## src/rtl/fetch_stage.sv

```systemverilog
`default_nettype none
// ============================================================================
//  Module      : fetch_stage
//  Description : Instruction fetch stage with variable-latency imem handshake,
//                one-entry decode hold buffer, flush/squash and HLT detection.
//                Optional macro FETCH_PERF_CNT_EN adds stall/squash counters.
//  Revision    : 1.0 - initial release
// ============================================================================
module fetch_stage #(
    parameter int                 ADDR_W    = 16,
    parameter int                 INSTR_W   = 16,
    parameter logic [INSTR_W-1:0] NOP_INSTR = 16'h0000
) (
    input  logic               clk,
    input  logic               rst,
    input  logic [ADDR_W-1:0]  pc,
    input  logic [ADDR_W-1:0]  pc_plus_two,
    input  logic               flush,
    input  logic               decode_stall,
    output logic               imem_req,
    output logic [ADDR_W-1:0]  imem_addr,
    input  logic               imem_ready,
    input  logic [INSTR_W-1:0] imem_rdata,
    output logic               stall_pc,
    output logic [INSTR_W-1:0] if_id_instr,
    output logic [ADDR_W-1:0]  if_id_pc_plus_two,
    output logic               if_id_valid,
    output logic               halted
`ifdef FETCH_PERF_CNT_EN
    ,
    output logic [15:0]        fetch_stall_cycles,
    output logic [15:0]        squash_count
`endif
);

    localparam logic [2:0] c_ST_IDLE    = 3'd0;
    localparam logic [2:0] c_ST_FETCH   = 3'd1;
    localparam logic [2:0] c_ST_HOLD    = 3'd2;
    localparam logic [2:0] c_ST_DISCARD = 3'd3;
    localparam logic [2:0] c_ST_HALT    = 3'd4;
    localparam logic [3:0] c_HLT_OPCODE = 4'hF;

    logic [2:0]         r_state;
    logic [INSTR_W-1:0] r_if_id_instr;
    logic [ADDR_W-1:0]  r_if_id_pc2;
    logic               r_if_id_valid;
    logic [INSTR_W-1:0] r_hold_instr;
    logic [ADDR_W-1:0]  r_hold_pc2;

    logic w_xfer;
    logic w_rdata_is_hlt;
    logic w_hold_is_hlt;

    assign w_xfer         = imem_req & imem_ready;
    assign w_rdata_is_hlt = (imem_rdata[INSTR_W-1 -: 4] == c_HLT_OPCODE);
    assign w_hold_is_hlt  = (r_hold_instr[INSTR_W-1 -: 4] == c_HLT_OPCODE);

    assign imem_addr         = pc;
    assign halted            = (r_state == c_ST_HALT);
    assign if_id_instr       = r_if_id_instr;
    assign if_id_pc_plus_two = r_if_id_pc2;
    assign if_id_valid       = r_if_id_valid;

    always_comb begin
        imem_req = (r_state == c_ST_FETCH) || (r_state == c_ST_DISCARD);
        stall_pc = 1'b1;
        if (flush) begin
            // Release the PC so it can take the redirect target this cycle.
            stall_pc = 1'b0;
        end else begin
            case (r_state)
                c_ST_FETCH: stall_pc = ~(w_xfer & ~decode_stall);
                c_ST_HOLD:  stall_pc = decode_stall;
                default:    stall_pc = 1'b1;
            endcase
        end
    end

    always_ff @(posedge clk or posedge rst) begin
        if (rst) begin
            r_state       <= c_ST_IDLE;
            r_if_id_instr <= NOP_INSTR;
            r_if_id_pc2   <= '0;
            r_if_id_valid <= 1'b0;
            r_hold_instr  <= NOP_INSTR;
            r_hold_pc2    <= '0;
        end else if (flush) begin
            r_if_id_instr <= NOP_INSTR;
            r_if_id_valid <= 1'b0;
            r_hold_instr  <= NOP_INSTR;
            r_hold_pc2    <= '0;
            // A request still waiting on memory must have its late data dropped.
            r_state       <= (r_state == c_ST_FETCH && !w_xfer) ? c_ST_DISCARD : c_ST_FETCH;
        end else begin
            case (r_state)
                c_ST_IDLE: begin
                    if (!decode_stall) r_if_id_valid <= 1'b0;
                    r_state <= c_ST_FETCH;
                end
                c_ST_FETCH: begin
                    if (w_xfer) begin
                        if (!decode_stall) begin
                            r_if_id_instr <= imem_rdata;
                            r_if_id_pc2   <= pc_plus_two;
                            r_if_id_valid <= 1'b1;
                            r_state       <= w_rdata_is_hlt ? c_ST_HALT : c_ST_FETCH;
                        end else begin
                            r_hold_instr <= imem_rdata;
                            r_hold_pc2   <= pc_plus_two;
                            r_state      <= c_ST_HOLD;
                        end
                    end else if (!decode_stall) begin
                        r_if_id_valid <= 1'b0;
                    end
                end
                c_ST_HOLD: begin
                    if (!decode_stall) begin
                        r_if_id_instr <= r_hold_instr;
                        r_if_id_pc2   <= r_hold_pc2;
                        r_if_id_valid <= 1'b1;
                        r_state       <= w_hold_is_hlt ? c_ST_HALT : c_ST_FETCH;
                    end
                end
                c_ST_DISCARD: begin
                    if (!decode_stall) r_if_id_valid <= 1'b0;
                    if (imem_ready) r_state <= c_ST_FETCH;
                end
                c_ST_HALT: begin
                    if (!decode_stall) r_if_id_valid <= 1'b0;
                end
                default: begin
                    r_state <= c_ST_IDLE;
                end
            endcase
        end
    end

`ifdef FETCH_PERF_CNT_EN
    logic [15:0] r_fetch_stall_cycles;
    logic [15:0] r_squash_count;
    logic        w_stall_inc;
    logic        w_squash_inc;

    assign w_stall_inc  = ((r_state == c_ST_FETCH) && imem_req && !imem_ready) ||
                          (r_state == c_ST_DISCARD);
    assign w_squash_inc = flush && (r_if_id_valid || imem_req);

    always_ff @(posedge clk or posedge rst) begin
        if (rst) begin
            r_fetch_stall_cycles <= '0;
            r_squash_count       <= '0;
        end else begin
            if (w_stall_inc && (r_fetch_stall_cycles != 16'hFFFF))
                r_fetch_stall_cycles <= r_fetch_stall_cycles + 16'd1;
            if (w_squash_inc && (r_squash_count != 16'hFFFF))
                r_squash_count <= r_squash_count + 16'd1;
        end
    end

    assign fetch_stall_cycles = r_fetch_stall_cycles;
    assign squash_count       = r_squash_count;
`endif

endmodule
`default_nettype wire
```

## config.mk

```make
export PLATFORM = asap7
export DESIGN_NAME = fetch_stage
export DESIGN_NICKNAME = d
export VERILOG_FILES = /design/src/rtl/fetch_stage.sv
export SDC_FILE = /design/constraint.sdc
export NUM_CORES = 1
export LEC_CHECK = 0
export ABC_CLOCK_PERIOD_IN_PS = 305
export BUFFER_PORTS_ARGS = -buffer_cell BUFx4_ASAP7_75t_R
export CORE_MARGIN = 2.5
export CORE_UTILIZATION = 28
export CORNER = TC
export CTS_CLUSTER_DIAMETER = 10
export DETAILED_ROUTE_END_ITERATION = 8
export PLACE_DENSITY = 0.53
export SLEW_MARGIN = 20
export SYNTH_ARGS = -nofsm -noshare
export SYNTH_HDL_FRONTEND = slang
export SYNTH_SLANG_ARGS = --single-unit
```

## constraint.sdc

```tcl
# times in ps, capacitances in fF
create_clock -name clk -period 305 [get_ports clk]
set_clock_uncertainty 10 [all_clocks]
set_input_delay 61 -clock clk [delete_from_list [all_inputs] [get_ports clk]]
set_output_delay 61 -clock clk [all_outputs]
set_load 1 [all_outputs]
```

==> results.md, run 1 <==
Status:
- The run finished, with violations left.
- The final reports fail on negative setup slack.

Place:
- The count of buffers added on input and output ports is 72.
- Detailed placement ended at an HPWL of about 890 um.
- Routability-driven placement finished with a final weighted congestion of approximately 0.53.
- Counting tap cells, the placed design contains a total of a little under 600 instances.

STA:
- The total negative slack for setup checks is -12.40 ps.
- Setup repair after global routing could not meet its margin everywhere.
- For the pin with the worst max-slew slack, the measured transition is 131.7 ps.
- Hold is met by around 9 ps.
- The final period utilization is 102.2%.
- Setup violations remaining at the end of the flow were counted as 2.
- The tightest slew margin relative to the limit is about three fifths.
- Derived from the worst setup path, the maximum achievable clock frequency is 3.207 GHz.
- The count of endpoints failing hold in the final timing report is 0.
- Once routing completed, OpenROAD measured the worst setup slack at -6.784 ps.
- Subtracting the final worst setup slack from the clock period gives approximately 310 ps.
- The total count of max-transition violations in the final report is 0.

Finish:
- The number of nets in the layout is roughly 560.
- Cells with a size suffix above 1 make up about 41% of the layout.
- In the layout the commonest cells are BUFx4_ASAP7_75t_R, INVx1_ASAP7_75t_R, DFFASRHQNx1_ASAP7_75t_R, TIEHIx1_ASAP7_75t_R, AO21x1_ASAP7_75t_R.
- The total inserted antenna cells is 0.
- For this run, the number of standard cells in the final layout without fillers is about 610.
- The library cell used most frequently in the layout, excluding fill and tap cells, is BUFx4_ASAP7_75t_R.
- The area growth from synthesis to layout is 27.48%.

Global routing:
- The number of global-route vias before repair is between 3000 and 4000.
- Across every metal layer, demand over resource in global routing totals under 10%.
- The global-route wire length before repair is approximately 1900 um.
- Entering global routing, the biggest net connects between 60 and 70 pins.
- The aggregate global routing overflow is 0.

Min path:
- The path class of the lowest-slack min-delay path is input pin to register.

Synth:
- The number of distinct standard cells referenced by the synthesized netlist is 25.
- Of the synthesized area, sequential elements account for just under 50%.
- The area of the mapped netlist is around 52 um2.
- Yosys attributes the largest share of cell area to DFFASRHQNx1_ASAP7_75t_R, AO22x2_ASAP7_75t_R, AO21x1_ASAP7_75t_R.
- The synthesized design contains between 60 and 70 register bits.
- For this run, the number of Yosys warnings is 1.
- Synthesis handed over a netlist of between 300 and 400 instances.
- The library cell occupying the most area in the post-synthesis netlist is DFFASRHQNx1_ASAP7_75t_R.
- The average size of a mapped cell is approximately 0.14 um2.
- The proportion of netlist area held by the largest area contributor is between 40% and 50%.

Floorplanning:
- The y dimension of the die is 18.66 um.
- The floorplan step defined a core boundary enclosing around 180 um2.
- The horizontal die dimension is between 15 and 20 um.
- The number of rows created at floorplan is 49.
- Once the floorplan was initialized, standard cells occupied between 20 and 30% of the core.
- The number of I/O pins is 105.
- The die covers between 300 and 400 um2.

Pwr:
- The power density over the cells is about 10000 nW/um2.
- Overall power consumption after layout is estimated at around 670 uW.
- In this run the static leakage power is slightly below 50 nW.
- The maximum resistive drop on vdd is about 1700 uV.

Clock network:
- Buffers inserted during clock tree synthesis total 9.
- The count of clock tree sinks is 68.
- TritonCTS built the clock tree.
- The number of buffers added to fix hold violations after cts is 0.
- The CTS root buffer is BUFx4_ASAP7_75t_R.
- The count of H-tree levels built during CTS is 3.
- The post-CTS clock slew at the launch and capture registers of the worst setup and hold paths is between 20 and 25 ps.
- The longest clock path from root to sink contains 2 buffers.
- The clock latency at the later pin of the worst-skew pair is approximately 62 ps.

Setup path:
- Together, buffers and inverters on the worst path number 2.
- The largest fanout on the critical path is 2.
- The worst setup path is launched from a register.
- The critical path goes through BUFx3, AND3x4, OAI21x1, AND2x2, BUFx6f.
- The critical path in this run is classified as register to output port.
- The arrival time of the worst setup path is ~240 ps.
- For this run, the slowest stage of the critical path takes 71 ps.
- STA puts the critical path data required time at approximately 230 ps.
- The kind of capture point of the worst setup path is an output port.
- The largest individual stage delay along the critical path comes from the cell DFFASRHQNx1_ASAP7_75t_R.
- The kind of cell with the highest combined delay along the critical path is flip-flops.

Flow run:
- The number of max-cap violations is 0.

Routing:
- The routed length per instance is ~2.0 um.
- Wires add up to roughly 1200 um.
- The detailed router finished its first iteration with 109 violations.
- The count of nets left with antenna violations once routing finished came out at 0.
- The total DRC errors in the routed layout is 0.
- Dividing the detail-routed via count by the number of cells gives slightly above 6.
- For this run, the detailed router's first-pass iteration total came to 4.
- The via count is about 3700.
## timing repair
item | 4_1_cts | 5_1_grt
setup endpoints to repair | 2 | 2
setup buffers | 5 | 1
pin swaps | 1 | 1
resized for setup | 4 | 0
## Yosys cell counts
| cell | count |
|---|---|
| AO21x1_ASAP7_75t_R | 39 |
| AND4x1_ASAP7_75t_R | 2 |
| AND3x1_ASAP7_75t_R | 2 |
| TIEHIx1_ASAP7_75t_R | 1 |
| AO22x2_ASAP7_75t_R | 30 |
| INVx3_ASAP7_75t_R | 1 |
| AND3x2_ASAP7_75t_R | 1 |
| OA21x2_ASAP7_75t_R | 17 |
| DFFASRHQNx1_ASAP7_75t_R | 68 |
| OAI21x1_ASAP7_75t_R | 2 |
| BUFx6f_ASAP7_75t_R | 4 |
| AOI21x1_ASAP7_75t_R | 3 |
| OR3x1_ASAP7_75t_R | 9 |
| AND2x2_ASAP7_75t_R | 34 |
| INVx2_ASAP7_75t_R | 1 |
| OA211x2_ASAP7_75t_R | 17 |
| BUFx2_ASAP7_75t_R | 29 |
| BUFx3_ASAP7_75t_R | 5 |
| INVx1_ASAP7_75t_R | 71 |
| AND4x2_ASAP7_75t_R | 1 |
| OR4x1_ASAP7_75t_R | 1 |
| NAND2x1_ASAP7_75t_R | 34 |
| AO22x1_ASAP7_75t_R | 2 |
| AND5x1_ASAP7_75t_R | 1 |
| AOI211x1_ASAP7_75t_R | 1 |
## metal layers
metal | up-vias | GRT usage (%) | wire [um]
M3 | 174 | 7.301 | 509
M1 | 1401 | - | -
M6 | 0 | 0.1052 | 2
M5 | 12 | 2.525 | 97
M4 | 72 | 2.402 | 133
M7 | - | 0 | 0
M2 | 2052 | 9.363 | 500
## worst paths after layout
| check | start | end | slack, ps | cells after the start |
|---|---|---|---|---|
| hold reg to reg | r_hold_pc2[5] | r_hold_pc2[5] | 57 | 2 |
| min in group asynchronous | rst | if_id_instr[2] | 23 | 3 |
| setup reg to reg | r_state[0] | if_id_pc_plus_two[0] | 14 | 7 |
| setup / recovery | r_state[0] | stall_pc | -7 | 5 |
| max in group asynchronous | rst | if_id_valid | 219 | 3 |
| hold / removal | flush | if_id_valid | 9 | 2 |
## registers in the layout, summed over array words and instances (netlist names)
register / cells
r_hold_pc2: 16
if_id_valid: 1
if_id_pc_plus_two: 16
r_state: 3
if_id_instr: 16
r_hold_instr: 16
## area by class of cell
class,count,area (um2)
fill,887,113.4
sequential,68,25.78
multi-input combinational,196,20.30
timing repair buffer,93,9.404
inverter,73,3.251
tie,68,2.974
tap,98,2.858
clock buffer,15,1.983
clock inverter,1,0.08748
## stage by stage
step	setup WS, ps	utilization (%)	cell area, um2
after detailed placement	36.02	35.42	63.77
after global placement	34.97	35.42	63.77
final	-6.784	37.01	66.63
after floorplan	12.37	-	55.20
after global routing	-17.41	37.01	66.63
after CTS	-14.18	36.96	66.54
## kinds of logic after synthesis
| kind of cell | synth area share [%] |
|---|---|
| and+or+nand+nor | 14.45 |
| DFF | 49.32 |
| AOI/OAI and AO/OA | 23.96 |
| other | 0.08368 |
| buffers and inverters | 12.19 |
## power by group
group          switching [mW]  internal [mW]
clock network          0.0964          0.123
registers              0.0216          0.230
logic                  0.0817          0.113
(Power assumes the default switching activity.)
==> run 2, diff against run 1 <==
--- a/config.mk
+++ b/config.mk
@@ -6,13 +6,13 @@
 export NUM_CORES = 1
 export LEC_CHECK = 0
 export ABC_CLOCK_PERIOD_IN_PS = 305
-export BUFFER_PORTS_ARGS = -buffer_cell BUFx4_ASAP7_75t_R
 export CORE_MARGIN = 2.5
 export CORE_UTILIZATION = 28
 export CORNER = TC
 export CTS_CLUSTER_DIAMETER = 10
 export DETAILED_ROUTE_END_ITERATION = 8
-export PLACE_DENSITY = 0.53
+export DONT_BUFFER_PORTS = 1
+export PLACE_DENSITY = 0.48
 export SLEW_MARGIN = 20
 export SYNTH_ARGS = -nofsm -noshare
 export SYNTH_HDL_FRONTEND = slang
==> results.md, run 2 (synthesized netlist as in run 1, its figures left out) <==
Routing:
- The first-pass detailed-route iteration total is 4 (unchanged).
- The DRC violation total after the first TritonRoute iteration is 87 (was 109).
- The routed length per instance was 2.226 um (was 2.029 um).
- The total DRC errors in the routed layout is 0 (unchanged).
- The number of routed nets with antenna violations is 0 (unchanged).
- The total routed wirelength is 1311 um (was 1242 um).
- The via count was 3689 (was 3711).
- The average vias per placed instance is 6.263 (was 6.064).

Floorplanning:
- The y dimension of the die is 18.66 um (unchanged).
- The die area is 348.3 um2 (unchanged).
- The horizontal die dimension is 18.66 um (unchanged).
- The number of rows created at floorplan came to 49 (unchanged).
- The area of the placeable core came to 180.0 um2 (unchanged).
- The initial cell density of the core came to 29.03% (unchanged).
- The number of I/O pins is 105 (unchanged).

Finish:
- The number of cells in the finished layout apart from fillers is 589 (was 612).
- The register area is 25.78 um2 (unchanged).
- The combined area of the multi-input logic cells came to 20.18 um2 (was 20.30 um2).
- The number of filler cells placed in the layout was 920 (was 887).
- The share of cells above drive strength 1 is 38.49% (was 41.44%).
- The design area was 62.56 um2 (was 66.63 um2).
- The number of nets in the layout came to 539 (was 562).
- The total inserted antenna cells is 0 (unchanged).
- Commonest cells after routing, fill and taps aside: INVx1_ASAP7_75t_R, DFFASRHQNx1_ASAP7_75t_R, TIEHIx1_ASAP7_75t_R, BUFx2_ASAP7_75t_R, AO21x1_ASAP7_75t_R (was BUFx4_ASAP7_75t_R, INVx1_ASAP7_75t_R, DFFASRHQNx1_ASAP7_75t_R, TIEHIx1_ASAP7_75t_R, AO21x1_ASAP7_75t_R).
- The most common library cell in the layout ignoring fill and taps is INVx1_ASAP7_75t_R (was BUFx4_ASAP7_75t_R).
- The synthesis-to-finish area growth came to 19.69% (was 27.48%).
- The core occupancy in the finished layout is 34.75% (was 37.01%).

STA:
- The final period utilization is 100.5% (was 102.2%).
- The total count of max-transition violations in the final report is 0 (unchanged).
- The count of endpoints failing hold in the final timing report is 0 (unchanged).
- The setup slack of the critical path after layout is -1.466 ps (was -6.784 ps).
- The final-report setup violation count is 1 (was 2).
- The total negative slack for setup checks is -1.466 ps (was -12.40 ps).
- The tightest slew margin relative to the limit is 76.32% (was 58.84%).
- Unrepaired setup endpoints after global routing: true (unchanged).
- The fmax came to 3.263 GHz (was 3.207 GHz).
- The slew at the pin closest to its max-slew limit is 75.77 ps (was 131.7 ps).
- The post-route minimum period is 306.5 ps (was 311.8 ps).

Clock network:
- The clock latency at the later pin of the worst-skew pair came to 64 ps (was 62 ps).
- The count of H-tree levels built during CTS is 3 (unchanged).
- The CTS root buffer is BUFx4_ASAP7_75t_R (unchanged).
- The post-CTS clock slew at the launch and capture registers of the worst setup and hold paths is 25 ps (was 22 ps).
- The count of clock tree sinks came to 68 (unchanged).
- The clock tree from TritonCTS is built (unchanged).
- The maximum buffer depth of the clock tree is 2 (unchanged).
- The TritonCTS buffer count is 9 (unchanged).

Setup path:
- The critical path data required time is 234 ps (about the same).
- The total buffers and inverters traversed by the critical path was 1 (was 2).
- The largest fanout on the critical path was 3 (was 2).
- The kind of critical path is register to output port (unchanged).
- The kind of capture point of the worst setup path is an output port (unchanged).
- The kind of start point of the critical path is a register (unchanged).
- Cell-by-cell trace of the critical path: INVx3, AND4x2, OAI21x1, AND2x2 (was BUFx3, AND3x4, OAI21x1, AND2x2, BUFx6f).
- The slowest stage cell on the critical path is DFFASRHQNx1_ASAP7_75t_R (unchanged).
- The arrival time of the worst setup path is 235 ps (was 241 ps).
- The largest stage delay on the critical path was 79 ps (was 71 ps).
- The family of cells with the greatest summed delay on the critical path is flip-flops (unchanged).

Place:
- The number of buffer cells added on primary ports is 0 (was 72).
- The post-detailed-placement cell area was 56.51 um2 (was 63.77 um2).
- The cell total after placement is 519 (was 590).
- The detailed placer's ending HPWL is 860.9 um (was 885.7 um).
- The global placer's final weighted congestion is 0.5228 (was 0.5312).

Min path:
- The path class of the lowest-slack min-delay path was input pin to register (unchanged).

Pwr:
- The proportion of power drawn by combinational gates was 25.8% (was 29.3%).
- The internal power consumption is 384.1 uW (was 466.9 uW).
- The total power after layout is 588.2 uW (was 666.7 uW).
- The proportion of power drawn by flip-flops and latches is 42.7% (was 37.8%).
- The fraction of power spent switching nets is 34.69% (was 29.96%).
- The switching power is 204.0 uW (was 199.7 uW).
- The clock group share of total power came to 31.5% (was 32.9%).
- The static leakage power is 41.97 nW (was 49.53 nW).
- The maximum resistive drop on vdd is 1885 uV (was 1732 uV).
- The power density over the cells came to 9401 nW/um2 (was 10010 nW/um2).

Status:
- Failing checks: negative setup slack (unchanged).
- Outcome: complete, but fails checks (unchanged).

Global routing:
- The aggregate global routing overflow is 0 (unchanged).
- The number of global-route vias before repair was 3450 (was 3488).
- The overall fraction of global-route tracks in use is 4.607% (was 4.350%).
- The global-route wire length before repair was 1985 um (was 1887 um).
- The largest net degree at the start of global routing came to 33 (was 69).

Flow run:
- The number of max-cap violations is 0 (unchanged).
run 2: changes by cell type in the layout (fill, tap and decap cells not counted):
| cell | previous run | this run |
|---|---|---|
| AND3x1_ASAP7_75t_R | 1 | 2 |
| AND3x4_ASAP7_75t_R | 2 | 1 |
| BUFx10_ASAP7_75t_R | 4 | 1 |
| BUFx2_ASAP7_75t_R | 1 | 46 |
| BUFx3_ASAP7_75t_R | 18 | 21 |
| BUFx4_ASAP7_75t_R | 80 | 9 |
| BUFx6f_ASAP7_75t_R | 4 | 3 |
| BUFx8_ASAP7_75t_R | 1 | 0 |
| CKINVDCx5p33_ASAP7_75t_R | 0 | 1 |
| INVx2_ASAP7_75t_R | 2 | 1 |
| INVx3_ASAP7_75t_R | 1 | 4 |
| INVx5_ASAP7_75t_R | 0 | 2 |
run 2: area by class of cell:
cell class	count	area share, %
Sequential cell	68	41.20
Multi-Input combinational cell	196	32.25
Timing Repair Buffer	70	8.996
Inverter	73	5.220
Tie cell	68	4.754
Tap cell	98	4.568
Clock buffer	10	1.794
Clock inverter	6	1.212
run 2: through the flow:
stage          worst slack [ps]  hold slack [ps]
4_1_cts                  -3.827           0.3886
2_1_floorplan             12.37            56.15
5_1_grt                  -10.01           0.2733
3_3_place_gp              30.67            47.26
6_report                 -1.466            5.024
3_5_place_dp              26.79            47.61
run 2: path summary, 6_finish.rpt:
check | from | to | slack [ps] | cells after the start
setup / recovery | r_state[0] | stall_pc | -1 | 4
min in group asynchronous | rst | r_hold_pc2[15] | 20 | 4
max in group asynchronous | rst | r_hold_instr[8] | 198 | 5
hold reg to reg | r_hold_instr[0] | r_hold_instr[0] | 57 | 2
hold / removal | pc_plus_two[7] | r_hold_pc2[7] | 5 | 2
setup reg to reg | r_state[0] | if_id_instr[4] | 11 | 8
run 2: power groups by stage:
stage | clock, mW | combinational [mW] | sequential, mW
5_1_grt | 0.198 | 0.164 | 0.253
3_3_place_gp | 0 | 0.137 | 0.258
4_1_cts | 0.190 | 0.154 | 0.251
6_report | 0.185 | 0.152 | 0.251
2_1_floorplan | 0 | 0.128 | 0.255
3_5_place_dp | 0 | 0.138 | 0.257
run 2: per-layer routing:
| layer | wire [um] | up-vias | GRT usage [%] |
|---|---|---|---|
| M1 | - | 1355 | - |
| M2 | 507 | 2069 | 9.908 |
| M3 | 584 | 188 | 8.323 |
| M4 | 146 | 71 | 2.605 |
| M5 | 73 | 6 | 1.876 |
| M6 | 0 | 0 | 0.03505 |
| M7 | 0 | - | 0 |
run 2: worst register-to-register path: stages, from the launching register on:
cell and delay [ps]:
DFFASRHQNx1_ASAP7_75t_R 79, INVx3_ASAP7_75t_R 15, AND4x2_ASAP7_75t_R 37, OAI21x1_ASAP7_75t_R 14, BUFx3_ASAP7_75t_R 23, BUFx3_ASAP7_75t_R 18
BUFx6f_ASAP7_75t_R 26, NAND2x1_ASAP7_75t_R 28, OA211x2_ASAP7_75t_R 28
run 2: repair_timing:
action	4_1_cts	5_1_grt
endpoints found under the hold margin	52	10
pin swaps	2	0
resized for setup	2	0
hold buffers	38	8
endpoints found under the setup margin	1	2
setup buffers	8	0
==> run 3, diff against run 2 <==
--- a/config.mk
+++ b/config.mk
@@ -7,12 +7,12 @@
 export LEC_CHECK = 0
 export ABC_CLOCK_PERIOD_IN_PS = 305
 export CORE_MARGIN = 2.5
-export CORE_UTILIZATION = 28
+export CORE_UTILIZATION = 54
 export CORNER = TC
 export CTS_CLUSTER_DIAMETER = 10
 export DETAILED_ROUTE_END_ITERATION = 8
 export DONT_BUFFER_PORTS = 1
-export PLACE_DENSITY = 0.48
+export PLACE_DENSITY = 0.76
 export SLEW_MARGIN = 20
 export SYNTH_ARGS = -nofsm -noshare
 export SYNTH_HDL_FRONTEND = slang
==> results.md, run 3 (synthesized netlist as in run 1, its figures left out) <==
Setup path:
- The kind of start point of the critical path is a register (unchanged).
- The arrival time of the worst setup path is 236 ps (was 235 ps).
- The kind of critical path is register to output port (unchanged).
- The kind of capture point of the worst setup path is an output port (unchanged).
- The largest fanout on the critical path is 3 (unchanged).
- The critical path data required time was 234 ps (about the same).

Place:
- The cell total after placement came to 493 (was 519).
- The number of buffer cells added on primary ports is 0 (unchanged).
- The post-detailed-placement cell area is 55.93 um2 (was 56.51 um2).
- The global placer's final weighted congestion is 0.5488 (was 0.5228).
- The detailed placer's ending HPWL is 840.4 um (was 860.9 um).
- The setup slack at placement is 32.73 ps (was 26.79 ps).

Finish:
- The total inserted antenna cells was 0 (unchanged).
- Commonest cells after routing, fill and taps aside: BUFx2_ASAP7_75t_R, INVx1_ASAP7_75t_R, DFFASRHQNx1_ASAP7_75t_R, TIEHIx1_ASAP7_75t_R, AO21x1_ASAP7_75t_R (was INVx1_ASAP7_75t_R, DFFASRHQNx1_ASAP7_75t_R, TIEHIx1_ASAP7_75t_R, BUFx2_ASAP7_75t_R, AO21x1_ASAP7_75t_R).
- The design area is 63.15 um2 (was 62.56 um2).
- The share of cells above drive strength 1 was 41.47% (was 38.49%).
- The most common library cell in the layout ignoring fill and taps is BUFx2_ASAP7_75t_R (was INVx1_ASAP7_75t_R).
- The number of nets in the layout is 565 (was 539).
- The core occupancy in the finished layout is 68.37% (was 34.75%).
- The synthesis-to-finish area growth was 20.81% (was 19.69%).
- The number of filler cells placed in the layout came to 492 (was 920).
- The number of cells in the finished layout apart from fillers is 586 (was 589).

STA:
- Unrepaired setup endpoints after global routing: true (unchanged).
- The fmax is 3.254 GHz (was 3.263 GHz).
- The setup slack of the critical path after layout was -2.341 ps (was -1.466 ps).
- The final-report setup violation count came to 1 (unchanged).
- The slew at the pin closest to its max-slew limit is 77.95 ps (was 75.77 ps).
- The final hold slack is 7.909 ps (was 5.024 ps).
- The final period utilization was 100.8% (was 100.5%).
- The post-route minimum period was 307.3 ps (was 306.5 ps).
- The tightest slew margin relative to the limit is 75.64% (was 76.32%).
- The count of endpoints failing hold in the final timing report came to 0 (unchanged).
- The total negative slack for setup checks is -2.341 ps (was -1.466 ps).
- The total count of max-transition violations in the final report is 0 (unchanged).

Routing:
- The first-pass detailed-route iteration total is 3 (was 4).
- The via count is 3850 (was 3689).
- The average vias per placed instance was 6.570 (was 6.263).
- The number of routed nets with antenna violations was 0 (unchanged).
- The total routed wirelength is 1244 um (was 1311 um).
- The routed length per instance is 2.123 um (was 2.226 um).
- The DRC violation total after the first TritonRoute iteration is 115 (was 87).
- The total DRC errors in the routed layout is 0 (unchanged).

Global routing:
- The aggregate global routing overflow is 0 (unchanged).
- The global-route wire length before repair is 1907 um (was 1985 um).
- The overall fraction of global-route tracks in use is 6.690% (was 4.607%).
- The number of global-route vias before repair was 3557 (was 3450).
- The largest net degree at the start of global routing is 33 (unchanged).

Floorplanning:
- The number of rows created at floorplan was 35 (was 49).
- The horizontal die dimension is 14.84 um (was 18.66 um).
- The area of the placeable core is 92.36 um2 (was 180.0 um2).
- The die area is 220.2 um2 (was 348.3 um2).
- The initial cell density of the core is 56.59% (was 29.03%).
- The y dimension of the die is 14.84 um (was 18.66 um).
- The number of I/O pins is 105 (unchanged).

Clock network:
- The post-CTS clock slew at the launch and capture registers of the worst setup and hold paths is 35 ps (was 25 ps).
- The clock latency at the later pin of the worst-skew pair is 66 ps (was 64 ps).
- The maximum buffer depth of the clock tree is 2 (unchanged).
- The count of clock tree sinks is 68 (unchanged).
- The count of H-tree levels built during CTS is 3 (unchanged).
- The clock tree from TritonCTS is built (unchanged).
- The CTS root buffer is BUFx2_ASAP7_75t_R (was BUFx4_ASAP7_75t_R).
- The TritonCTS buffer count is 9 (unchanged).

Pwr:
- The static leakage power came to 44.41 nW (was 41.97 nW).
- The total power after layout is 560.8 uW (was 588.2 uW).
- The maximum resistive drop on vdd is 2720 uV (was 1885 uV).
- The power density over the cells is 8881 nW/um2 (was 9401 nW/um2).

Status:
- Outcome: complete, but fails checks (unchanged).
- Failing checks: negative setup slack (unchanged).

Min path:
- The path class of the lowest-slack min-delay path is input pin to register (unchanged).

Flow run:
- The number of max-cap violations is 0 (unchanged).
## run 3: path summary, 6_finish.rpt
| check | from | end | slack (ps) | cells after the start |
|---|---|---|---|---|
| setup / recovery | r_state[0] | stall_pc | -2 | 4 |
| min in group asynchronous | rst | r_hold_instr[2] | 11 | 3 |
| hold reg to reg | r_hold_instr[5] | r_hold_instr[5] | 56 | 2 |
| hold / removal | flush | r_state[1] | 8 | 3 |
| max in group asynchronous | rst | if_id_pc_plus_two[14] | 235 | 3 |
| setup reg to reg | r_state[0] | r_hold_pc2[9] | 14 | 7 |
## run 3: where the power goes
part	internal, mW	total [mW]	switching (mW)	leakage (nW)
registers	0.229	0.251	0.0218	10.8
clock network	0.0517	0.153	0.101	1.43
logic	0.0802	0.157	0.0769	32.2
## run 3: metal layers
layer,up-vias,global-route usage [%],share of wire (%),wire length [um]
M7,-,0,0,0
M6,0,0,0,0
M5,0,3.345,7.2,90
M4,86,3.357,15,186
M3,285,12.46,45,563
M2,2073,13.77,32,404
M1,1406,-,-,-
## run 3: layout make-up
type / instances / area (um2) / share of cell area (%)
Clock buffer: 10 / 0.8602 / 1.362
Tie cell: 68 / 2.974 / 4.710
Inverter: 73 / 3.251 / 5.149
Multi-Input combinational cell: 196 / 20.18 / 31.96
Clock inverter: 5 / 0.4374 / 0.6927
Sequential cell: 68 / 25.78 / 40.82
Timing Repair Buffer: 96 / 7.625 / 12.08
Tap cell: 70 / 2.041 / 3.233
## run 3: what timing repair did
action,in CTS,in global routing
endpoints found under the setup margin,1,7
setup buffers,6,1
pin swaps,2,0
resized for setup,1,1
hold buffers,54,17
hold endpoints to repair,52,17
## run 3: critical path, stage by stage, from the launching register on
cell and delay (ps):
DFFASRHQNx1_ASAP7_75t_R 81, INVx3_ASAP7_75t_R 13, AND4x2_ASAP7_75t_R 36, OAI21x1_ASAP7_75t_R 14, AND2x2_ASAP7_75t_R 28
